File: src/rtl/virq_request_unit.sv
// virq_request_unit
// Front end of the vectored interrupt controller. Synchronises 16 raw
// interrupt lines, applies per-source edge or level detection, latches
// edge-mode events in a pending register and presents the request vector
// (gated by ENABLE and, optionally, the in-service mask) to the arbiter.
//
// Build option: define VIRQ_INSERVICE_MASK_EN to add the in-service register
// (set by ack, cleared by EOI). Without it the in-service mask is constant 0
// and the EOI port is ignored.
//
// Config map (cfg_addr): 0=ENABLE, 1=EDGE_MODE, 2=PENDING (read status /
// write-1-to-clear), 3=SW_TRIG (write-1-to-set, reads 0).

module virq_request_unit #(
  parameter int NUM_SRC     = 16,  // arbiter is fixed at 16 sources
  parameter int SYNC_STAGES = 2    // at least 2
) (
  input  logic               clk,
  input  logic               rst,
  input  logic [NUM_SRC-1:0] irq_src,
  input  logic               cfg_we,
  input  logic [1:0]         cfg_addr,
  input  logic [NUM_SRC-1:0] cfg_wdata,
  output logic [NUM_SRC-1:0] cfg_rdata,
  input  logic               ack_valid,
  input  logic [3:0]         ack_num,
  input  logic               eoi_valid,
  input  logic [3:0]         eoi_num,
  output logic [NUM_SRC-1:0] vIRQRequest
);

  localparam logic [1:0] ADDR_ENABLE    = 2'd0;
  localparam logic [1:0] ADDR_EDGE_MODE = 2'd1;
  localparam logic [1:0] ADDR_PENDING   = 2'd2;
  localparam logic [1:0] ADDR_SW_TRIG   = 2'd3;

  // Synchroniser chain: stage 0 samples the raw line, the top stage is s.
  logic [SYNC_STAGES-1:0][NUM_SRC-1:0] sync_reg;
  logic [NUM_SRC-1:0] s;
  logic [NUM_SRC-1:0] prev_reg;
  logic [NUM_SRC-1:0] edge_det;

  logic [NUM_SRC-1:0] enable_reg;
  logic [NUM_SRC-1:0] enable_next;
  logic [NUM_SRC-1:0] edge_mode_reg;
  logic [NUM_SRC-1:0] edge_mode_next;
  logic [NUM_SRC-1:0] pend_reg;
  logic [NUM_SRC-1:0] pend_next;
  logic [NUM_SRC-1:0] insvc;

  logic [NUM_SRC-1:0] ack_mask;
  logic [NUM_SRC-1:0] status;
  logic               wr_enable;
  logic               wr_edge_mode;
  logic               wr_pending;
  logic               wr_sw_trig;

  // Shift the raw lines through the synchroniser; reset clears every stage
  // so a line held high through reset yields exactly one rising edge later.
  always_ff @(posedge clk or posedge rst) begin
    if (rst) begin
      sync_reg <= '0;
    end else begin
      sync_reg <= {sync_reg[SYNC_STAGES-2:0], irq_src};
    end
  end

  assign s        = sync_reg[SYNC_STAGES-1];
  assign edge_det = s & ~prev_reg;

  // Config write decodes and the one-hot ack vector.
  assign wr_enable    = cfg_we && (cfg_addr == ADDR_ENABLE);
  assign wr_edge_mode = cfg_we && (cfg_addr == ADDR_EDGE_MODE);
  assign wr_pending   = cfg_we && (cfg_addr == ADDR_PENDING);
  assign wr_sw_trig   = cfg_we && (cfg_addr == ADDR_SW_TRIG);
  assign ack_mask     = ack_valid ? (NUM_SRC'(1) << ack_num) : '0;

  assign enable_next    = wr_enable    ? cfg_wdata : enable_reg;
  assign edge_mode_next = wr_edge_mode ? cfg_wdata : edge_mode_reg;

  // Per-source pending logic. Set beats clear so a fresh edge is never lost.
  // A bit only lives while the source is in edge mode both now and after
  // this cycle: an edge->level switch drops it, and a level->edge switch
  // starts from 0 (prev already tracks s, so no false edge follows).
  for (genvar gi = 0; gi < NUM_SRC; gi++) begin : g_pend
    logic pend_set;
    logic pend_clr;

    assign pend_set = edge_det[gi] | (wr_sw_trig & cfg_wdata[gi]);
    assign pend_clr = (wr_pending & cfg_wdata[gi]) | ack_mask[gi];
    assign pend_next[gi] = edge_mode_reg[gi] & edge_mode_next[gi] &
                           (pend_set | (pend_reg[gi] & ~pend_clr));
  end

  // Main state: previous synchronised level, config registers and pending.
  always_ff @(posedge clk or posedge rst) begin
    if (rst) begin
      prev_reg      <= '0;
      enable_reg    <= '0;
      edge_mode_reg <= '0;
      pend_reg      <= '0;
    end else begin
      prev_reg      <= s;
      enable_reg    <= enable_next;
      edge_mode_reg <= edge_mode_next;
      pend_reg      <= pend_next;
    end
  end

`ifdef VIRQ_INSERVICE_MASK_EN
  logic [NUM_SRC-1:0] insvc_reg;
  logic [NUM_SRC-1:0] insvc_next;
  logic [NUM_SRC-1:0] eoi_mask;

  assign eoi_mask = eoi_valid ? (NUM_SRC'(1) << eoi_num) : '0;

  // EOI is applied first and ack last, so an ack and EOI to the same source
  // in one cycle leave it in service. EOI on a clear bit is a no-op.
  always_comb begin
    insvc_next = insvc_reg;
    insvc_next = insvc_next & ~eoi_mask;
    insvc_next = insvc_next | ack_mask;
  end

  // In-service register.
  always_ff @(posedge clk or posedge rst) begin
    if (rst) begin
      insvc_reg <= '0;
    end else begin
      insvc_reg <= insvc_next;
    end
  end

  assign insvc = insvc_reg;
`else
  // No in-service tracking: EOI is accepted and ignored.
  logic unused_eoi;
  assign unused_eoi = ^{eoi_valid, eoi_num};
  assign insvc      = '0;
`endif

  // Raw per-source status: latched pending for edge sources, live
  // synchronised level for level sources (pend is always 0 for those).
  assign status = (edge_mode_reg & pend_reg) | (~edge_mode_reg & s);

  // Request vector straight from registers, no extra pipeline stage.
  assign vIRQRequest = status & enable_reg & ~insvc;

  // Combinational readback of the addressed register.
  always_comb begin
    cfg_rdata = '0;
    case (cfg_addr)
      ADDR_ENABLE:    cfg_rdata = enable_reg;
      ADDR_EDGE_MODE: cfg_rdata = edge_mode_reg;
      ADDR_PENDING:   cfg_rdata = status;
      default:        cfg_rdata = '0;
    endcase
  end

endmodule

File: config.mk
export PLATFORM = ihp-sg13g2
export DESIGN_NAME = virq_request_unit
export DESIGN_NICKNAME = d
export VERILOG_FILES = /design/src/rtl/virq_request_unit.sv
export SDC_FILE = /design/constraint.sdc
export NUM_CORES = 1
export LEC_CHECK = 0
export BUFFER_PORTS_ARGS = -buffer_cell sg13g2_buf_2
export CAP_MARGIN = 20
export CORE_MARGIN = 17
export CORE_UTILIZATION = 40
export CTS_CLUSTER_DIAMETER = 40
export DETAILED_ROUTE_END_ITERATION = 16
export PLACE_DENSITY_LB_ADDON = 0.25
export SETUP_SLACK_MARGIN = 0.5
export SLEW_MARGIN = 10
export SYNTH_ARGS = -nofsm -noshare
export SYNTH_HDL_FRONTEND = slang
export SYNTH_SLANG_ARGS = --single-unit
File: constraint.sdc
create_clock -name clk -period 2.3 [get_ports clk]
set_input_delay 0.115 -clock clk [delete_from_list [all_inputs] [get_ports clk]]
set_output_delay 0.115 -clock clk [all_outputs]
set_load 0.02 [all_outputs]
==> impl_metrics.tcl, run 1 <==
set metrics [dict create \
    layout.nets 574 \
    internal_power_mw 3.230 \
    synthXorXnorAreaFrac 0 \
    power_density_mw_per_mm2 420.2 \
    taps 0 \
    leakagePower_nw 652.8 \
    critPathMaxStageDelay_ps 200 \
    wl_metal2_um 8196 \
    via_per_inst 6.101 \
    violations "max-fanout violations" \
    slew_viol_final 0 \
    dieHeight_um 172.9 \
    grt_use_total 0.06825 \
    num_rows 36 \
    end_kind "output port" \
    cap_violations 0 \
    dr_wl_metal3_um 6362 \
    yosys-mux-area-fraction 0.09872 \
    finalSetupViolCount 0 \
    gp_congestion 0.5085 \
    dp.final_hpwl_um 11270 \
    fmax_ghz 0.8116 \
    hold_viol_final 0 \
    start_util 0.4104 \
    r2r_slack_ps 1800 \
    worst_pin_slew_ps 425.4 \
    grt_max_degree 17 \
    syn_to_final_growth_pct 21.46 \
    ir_worst_vdd_mv 3.009 \
    path_clk_slew_ps 40 \
    num_io_pins 79 \
    hold_buffers 32 \
    synthSimpleGateAreaFrac 0.1382 \
    crit_type "primary input to output port" \
    hold_class "primary input to flop" \
    synth_area_mm2 0.007720 \
    timing.slew.headroom 0.8303 \
    switching_power_mw 0.7093 \
    syn_inst 381 \
    io_buffer_count 73 \
    dpl_worst_slack_ps 917.9 \
    slowest_stage "buf_1" \
    clkSinkCount 96 \
    finClkSkew_ps 9.820 \
    drtAntennaViolNets 0 \
    design.core.area_mm2 0.01881 \
    cts_resized 0 \
    switching_share 0.1800 \
    vias 3203 \
    post_dp_cell_area_mm2 0.008446 \
    min_period_ps 1232 \
    yosysWarnings 1 \
    syn_nets 428 \
    arrival_ps 1120 \
    wl_metal4_um 244 \
    nFillCells 1066 \
    cts_setup_buffers 0 \
    cts.path.max_buffers 2 \
    n_antenna_cell 0 \
    fin_hold_ws_ps 150.1 \
    drc 0 \
    fin_setup_tns_ps 0 \
    drv_fanout 1 \
    rsz0062_at_grt "false" \
    clock_latency_ps 340 \
    grt_pass1_vias 3416 \
    htree_levels 4 \
    wl_per_cell_um 28.21 \
    ys_types 25 \
    cts_root_buffer "buf_4" \
    grt_pass1_wl_um 23150 \
    drive_above_1_share 0.1810 \
    status "complete, but fails checks" \
    pwr-share-seq 0.641 \
    crit_required_ps 2180 \
    fin_util 0.4985 \
    synth_comb_area_leader "simple AND/OR/NAND/NOR gates" \
    wl_um 14810 \
    period_share 0.5357 \
    path_cells "buf_2, buf_1, buf_1, buf_1, a21oi_1, o21ai_1, buf_2" \
    clockPowerShare 0.232 \
    dr.pass1.iters 4 \
    synth_compound_area_frac 0.1118 \
    die_w_um 172.9 \
    timing.final.ws_setup_ps 1068 \
    die_area_mm2 0.02990 \
    cts_buffers 17 \
    path_common_cell "buf_1" \
    critPathMaxFanout 8 \
    drt_iter0_markers 128 \
    cts_tree "done" \
    combPwrFrac 0.126 \
    yosys_register_bits 96 \
    grt_antenna_before_repair 0 \
    design_area_mm2 0.009377 \
    ys_seq_area_frac 0.6092 \
    syn_area_per_cell_um2 20.26 \
    setup.worst_path.start_class "primary input" \
    grt_overflow 0 \
]
==> kinds of logic after synthesis <==
kind of cell           Yosys count
and+or+nand+nor                115
buffers and inverters           36
muxes                           42
AOI/OAI and AO/OA               92
DFF                             96
==> final cells by class <==
cell class,instances,area [um^2],share of cell area
clock buffers,17,391.9,0.04180
inverters,18,105.2,0.01122
multi-input cells,249,2693,0.2872
flip-flops and latches,96,4703,0.5015
repair buffers,145,1484,0.1583
==> stage by stage <==
| stage | total power, mW | cells |
|---|---|---|
| final | 3.940 | 525 |
| after global routing | 4.087 | 525 |
| after CTS | 3.970 | 524 |
| after detailed placement | 3.015 | 475 |
| after global placement | 3.002 | 475 |
| after floorplan | 2.843 | 381 |
==> worst paths after layout <==
kind	depth (start not counted)	endpoint	start
max in group asynchronous	6	s[1]	rst
setup / recovery	7	cfg_rdata[8]	cfg_addr[1]
hold reg to reg	0	s[11]	sync_reg[11]
setup reg to reg	2	pend_reg[6]	s[6]
hold / removal	4	pend_reg[8]	ack_num[0]
min in group asynchronous	3	pend_reg[14]	rst
==> power groups by stage <==
| stage | Sequential, mW | Combinational (mW) | Clock [mW] |
|---|---|---|---|
| after global placement | 2.54 | 0.460 | 0 |
| after floorplan | 2.52 | 0.320 | 0 |
| after CTS | 2.53 | 0.503 | 0.940 |
| final | 2.53 | 0.498 | 0.916 |
| after detailed placement | 2.55 | 0.467 | 0 |
| after global routing | 2.54 | 0.544 | 1.00 |
==> synth_stat cells, drive strengths merged <==
library cell,instances,share of area
nand3b,2,0.0033
dfrbpq,96,0.61
nor2b,30,0.036
or4,1,0.0019
a21oi,44,0.052
and2,10,0.012
nor3,1,0.0021
nand3,32,0.038
inv,18,0.013
buf,18,0.029
or3,4,0.0066
o21ai,32,0.038
mux2,42,0.099
or2,6,0.0071
nand2,13,0.013
and3,2,0.0033
nand2b,13,0.015
a22oi,16,0.022
nor2,1,0.00094
==> routing by layer <==
metal,share of wire,track usage,vias to the layer above
Metal4,0.016,0.004046,2
Metal1,-,-,1693
Metal2,0.55,0.1729,1469
Metal5,0.00041,0,-
Metal3,0.43,0.1047,39
==> worst max-delay path, delay by kind of cell <==
| kind | cells | cell delay [ps] |
|---|---|---|
| AOI/OAI and AO/OA | 2 | 210 |
| buffers and inverters | 5 | 780 |
==> layout by cell type, fill, tap and decap left out, types with 2 or more instances in the layout <==
cell type,count
nor2b_1,29
dlygate4sd3_1,33
or2_1,6
dfrbpq_1,96
buf_2,73
nand2b_1,13
buf_1,39
and3_1,2
nand2_1,12
and2_1,10
or3_1,4
o21ai_1,32
nand3b_1,2
mux2_1,42
a22oi_1,16
nand3_1,32
a21oi_1,44
inv_1,16
buf_8,16
Note: power is estimated with default switching activity, not from simulation.
==> run 2, diff against run 1 <==
==> constraint.sdc (replaced) <==
create_clock -name clk -period 1.25 [get_ports clk]
set_input_delay 0.0625 -clock clk [delete_from_list [all_inputs] [get_ports clk]]
set_output_delay 0.0625 -clock clk [all_outputs]
set_load 0.02 [all_outputs]
==> run 2 against run 1 <==
  * The flow still finishes with violations (max-fanout violations)
  * Combinational power grew 120%
  * Total power grew 90%
  * Die area is the same
  * Clock skew shrank 7.4 ps
  * Global-route usage grew 0.26 points
  * Critical path depth shrank 3
  * Sequential power grew 85%
  * Sequential share of layout area shrank 2.8 points
  * Worst hold slack lost 88 ps
  * Critical path type is now flop to output port
  * Largest cell class unchanged
==> impl_metrics.tcl, run 2 (synthesized netlist as in run 1, its figures left out) <==
set metrics [dict create \
    critPathMaxStageDelay_ps 190 \
    violations "max-fanout violations" \
    taps 0 \
    slowest_stage "dfrbpq_2" \
    wl_per_cell_um 27.09 \
    n_antenna_cell 0 \
    slew_viol_final 0 \
    start_util 0.4104 \
    grt_pass1_wl_um 24300 \
    reg2regPathDepth 4 \
    mostFrequentLayoutCell "buf_2" \
    leakagePower_nw 624.7 \
    num_rows 36 \
    layout_common_cells "73 x buf_2, 72 x dfrbpq_1, 70 x buf_1" \
    grt_overflow 0 \
    grt_use_total 0.07085 \
    clock_latency_ps 340 \
    grt_max_degree 17 \
    cp_num_cells 4 \
    critPathMaxFanout 2 \
    cap_violations 0 \
    grt_antenna_before_repair 0 \
    grt_pass1_vias 3661 \
    timing.final.ws_setup_ps 186.9 \
    drive_above_1_share 0.2792 \
    design_area_mm2 0.01001 \
    wl_um 15340 \
    path_cells "mux2_1, a21oi_2, o21ai_1, buf_2" \
    htree_levels 4 \
    fin_setup_tns_ps 0 \
    syn_to_final_growth_pct 29.71 \
    drc 0 \
    path_clk_slew_ps 40 \
    crit_type "flop to output port" \
    gp_congestion 0.5252 \
    num_io_pins 79 \
    setup.worst_path.start_class "flop" \
    finClkSkew_ps 2.415 \
    period_share 0.8505 \
    arrival_ps 1000 \
    dp.final_hpwl_um 10980 \
    timing.slew.headroom 0.8966 \
    finalSetupViolCount 0 \
    rsz0062_at_grt "true" \
    vias 3342 \
    io_buffer_count 73 \
    cts.path.max_buffers 2 \
    die_area_mm2 0.02990 \
    drt_iter0_markers 146 \
    layout.nets 615 \
    hold_viol_final 0 \
    fmax_ghz 0.9406 \
    die_w_um 172.9 \
    status "complete, but fails checks" \
    fin_util 0.5323 \
    ir_worst_vdd_mv 10.33 \
    design.core.area_mm2 0.01881 \
    hold_class "primary input to asynchronous set/reset pin" \
    via_per_inst 5.905 \
    power_density_mw_per_mm2 747.4 \
    crit_required_ps 1190 \
    drv_fanout 1 \
    post_dp_cell_area_mm2 0.008555 \
    end_kind "output port" \
    cts_root_buffer "buf_4" \
    dieHeight_um 172.9 \
    drtAntennaViolNets 0 \
    worst_pin_slew_ps 259.2 \
    clkSinkCount 96 \
    cts_buffers 17 \
    min_period_ps 1063 \
    dpl_worst_slack_ps 216.0 \
    cts_tree "done" \
    dr.pass1.iters 4 \
    fin_hold_ws_ps 62.35 \
    critical_path.top_delay_family "flip-flops" \
    path_buf_inv 1 \
]
run 2: cell count changes in the layout (fill, tap and decap cells not counted), moves of 19 or more:
cell	change
buf_1	+31
a21oi_2	+19
dfrbpq_1	-24
a21oi_1	-19
dfrbpq_2	+24
run 2: worst paths after layout:
check	start	to	slack [ps]
worst max-delay path	edge_mode_reg[11]	cfg_rdata[11]	190
worst min-delay path	rst	prev_reg[15]	60
worst max register to register	s[1]	pend_reg[1]	650
worst min register to register	sync_reg[0]	s[0]	190
max in group asynchronous	rst	sync_reg[2]	830
min in group clk	cfg_we	pend_reg[5]	90
run 2: area by class of cell:
| class | count | area [um^2] |
|---|---|---|
| multi-input cells | 249 | 2830 |
| flip-flops and latches | 96 | 4746 |
| fillers | 1030 | 8798 |
| clock buffers | 17 | 391.9 |
| repair buffers | 186 | 1936 |
| inverters | 18 | 108.9 |
run 2: worst reg2reg max path, stage by stage (launching register included):
cell	delay (ps)
dfrbpq_2	190
buf_1	60
buf_1	70
a22oi_1	70
a21oi_1	80
run 2: through the flow:
step	cells	total power, mW
floorplan	381	5.236
global placement	483	5.536
detailed placement	483	5.560
CTS	562	7.472
global route	566	7.767
finish	566	7.484
run 2: per-layer routing:
| metal | GRT usage | vias to the layer above | wire length (um) |
|---|---|---|---|
| Metal5 | 0 | - | 0 |
| Metal4 | 0.003147 | 0 | 299 |
| Metal3 | 0.1129 | 51 | 6726 |
| Metal2 | 0.1750 | 1512 | 8308 |
| Metal1 | - | 1779 | - |
run 2: repair_timing:
action	4_1_cts	5_1_grt
setup buffers	29	4
hold buffers	33	0
hold endpoints to repair	66	0
resized for setup	40	23
pin swaps	3	2
setup endpoints to repair	32	35
run 2: report_power, final:
group          switching (mW)  internal (mW)  total [mW]
Sequential              0.149           4.52        4.67
Combinational           0.507          0.605        1.11
Clock                   0.734          0.965        1.70
Total                    1.39           6.09        7.48
==> run 3, diff against run 2 <==
==> constraint.sdc (replaced) <==
create_clock -name clk -period 1.3 [get_ports clk]
set_input_delay 0.065 -clock clk [delete_from_list [all_inputs] [get_ports clk]]
set_output_delay 0.065 -clock clk [all_outputs]
set_load 0.02 [all_outputs]
==> run 3 against run 2 <==
  * The flow still finishes with violations (max-fanout violations)
  * Global-route usage is essentially flat
  * Largest power group unchanged
  * Worst hold slack improved by 29 ps
  * Critical path type unchanged
  * Critical path depth stayed put
  * Final cell count decreased by 0.88%
  * Critical endpoint is now cfg_rdata[10]
  * Utilization decreased by 0.71 points
  * Sequential power fell by 4%
  * Flip-flop and latch count stayed put
==> impl_metrics.tcl, run 3 (synthesized netlist as in run 1, its figures left out) <==
set metrics [dict create \
    design.core.area_mm2 0.01881 \
    htree_levels 4 \
    nFillCells 1038 \
    fin_setup_tns_ps 0 \
    reg2regPathDepth 4 \
    layout_common_cells "72 x buf_2, 70 x buf_1, 68 x dfrbpq_1" \
    crit_required_ps 1240 \
    dp_cells 480 \
    cp-endpoint "cfg_rdata[10]" \
    mostFrequentLayoutCell "buf_2" \
    fmax_ghz 0.9529 \
    r2r_slack_ps 680 \
    grt_pass1_wl_um 24240 \
    wl_per_cell_um 27.03 \
    via_per_inst 5.795 \
    die_w_um 172.9 \
    status "complete, but fails checks" \
    whs_path_depth 4 \
    hold_viol_final 0 \
    reg2reg_to "pend_reg[10]" \
    cts_root_buffer "buf_4" \
    n_antenna_cell 0 \
    end_kind "output port" \
    drive_above_1_share 0.2656 \
    cts.path.max_buffers 2 \
    io_buffer_count 73 \
    gp_congestion 0.5182 \
    drt_iter0_markers 127 \
    dieHeight_um 172.9 \
    start_util 0.4104 \
    drtAntennaViolNets 0 \
    violations "max-fanout violations" \
    layout.nets 610 \
    critPathMaxFanout 2 \
    regArea_mm2 0.004754 \
    crit_type "flop to output port" \
    die_area_mm2 0.02990 \
    taps 0 \
    slew_viol_final 0 \
    timing.slew.headroom 0.8967 \
    drc 0 \
    hold_class "primary input to flop" \
    multi_input_area_mm2 0.002792 \
    grt_max_degree 17 \
    cts_buffers 17 \
    leakagePower_nw 627.4 \
    drv_fanout 1 \
    num_rows 36 \
    clkSinkCount 96 \
    worst_pin_slew_ps 259.1 \
    cp-startpoint "edge_mode_reg[10]" \
    dr.pass1.iters 4 \
    rsz0062_at_grt "true" \
    grt_overflow 0 \
    syn_to_final_growth_pct 27.97 \
    reg2reg_from "edge_mode_reg[10]" \
    period_share 0.8073 \
    grt_use_total 0.07105 \
    dp.final_hpwl_um 11180 \
    clock_latency_ps 340 \
    vias 3251 \
    power_density_mw_per_mm2 722.4 \
    setup.worst_path.start_class "flop" \
    fin_cells 561 \
    cap_violations 0 \
    path_clk_slew_ps 40 \
    num_io_pins 79 \
    grt_antenna_before_repair 0 \
    wl_um 15160 \
    min_period_ps 1049 \
    ir_worst_vdd_mv 5.456 \
    cts_tree "done" \
    finalSetupViolCount 0 \
    finClkSkew_ps 6.488 \
    arrival_ps 980 \
    grt_pass1_vias 3626 \
]
run 3: cell count changes in the layout (fill, tap and decap cells not counted), sizes merged:
cell | before | now
buf | 170 | 165
run 3: worst max-delay path, stage by stage, from the launching register on:
cell	delay (ps)
dfrbpq_2	190
mux2_1	150
a21oi_2	60
o21ai_1	110
buf_2	130
run 3: area by class of cell:
type,count,area share
clock buffer,17,0.03967
inverter,18,0.01102
multi-input combinational,249,0.2826
sequential,96,0.4812
timing repair buffer,181,0.1855
run 3: worst min path at each step:
stage                           start      endpoint  slack [ps]
final                      ack_num[0]   pend_reg[8]          90
after detailed placement  irq_src[10]  sync_reg[10]         160
after global routing       ack_num[0]   pend_reg[8]          70
after floorplan            irq_src[0]   sync_reg[0]         100
after CTS                  ack_num[0]   pend_reg[8]          80
after global placement    irq_src[10]  sync_reg[10]         160
run 3: what timing repair did:
action,4_1_cts,5_1_grt
endpoints found under the setup margin,32,32
resized for setup,42,11
pin swaps,3,1
endpoints found under the hold margin,65,0
hold buffers,33,0
setup buffers,26,5
run 3: report_power, final:
part | switching, mW | internal [mW] | total (mW)
sequential | 0.141 | 4.35 | 4.49
combinational | 0.473 | 0.546 | 1.02
clock | 0.694 | 0.929 | 1.62
total | 1.31 | 5.83 | 7.14
run 3: stage by stage:
| step | worst slack (ps) | power [mW] | area (um^2) | util | hold WS, ps |
|---|---|---|---|---|---|
| detailed placement | 242.3 | 5.344 | 8528 | 0.4533 | 156.1 |
| global route | 139.3 | 7.412 | 9879 | 0.5252 | 73.83 |
| floorplan | 497.3 | 5.035 | 7791 | - | 97.23 |
| CTS | 232.6 | 7.169 | 9809 | 0.5214 | 76.58 |
| finish | 250.5 | 7.137 | 9879 | 0.5252 | 91.41 |
| global placement | 266.2 | 5.319 | 8528 | 0.4533 | 155.5 |
run 3: per-layer routing:
layer / routed length, um / track usage
Metal5: 0 / 0
Metal4: 189 / 0.004495
Metal3: 6462 / 0.1111
Metal2: 8510 / 0.1770
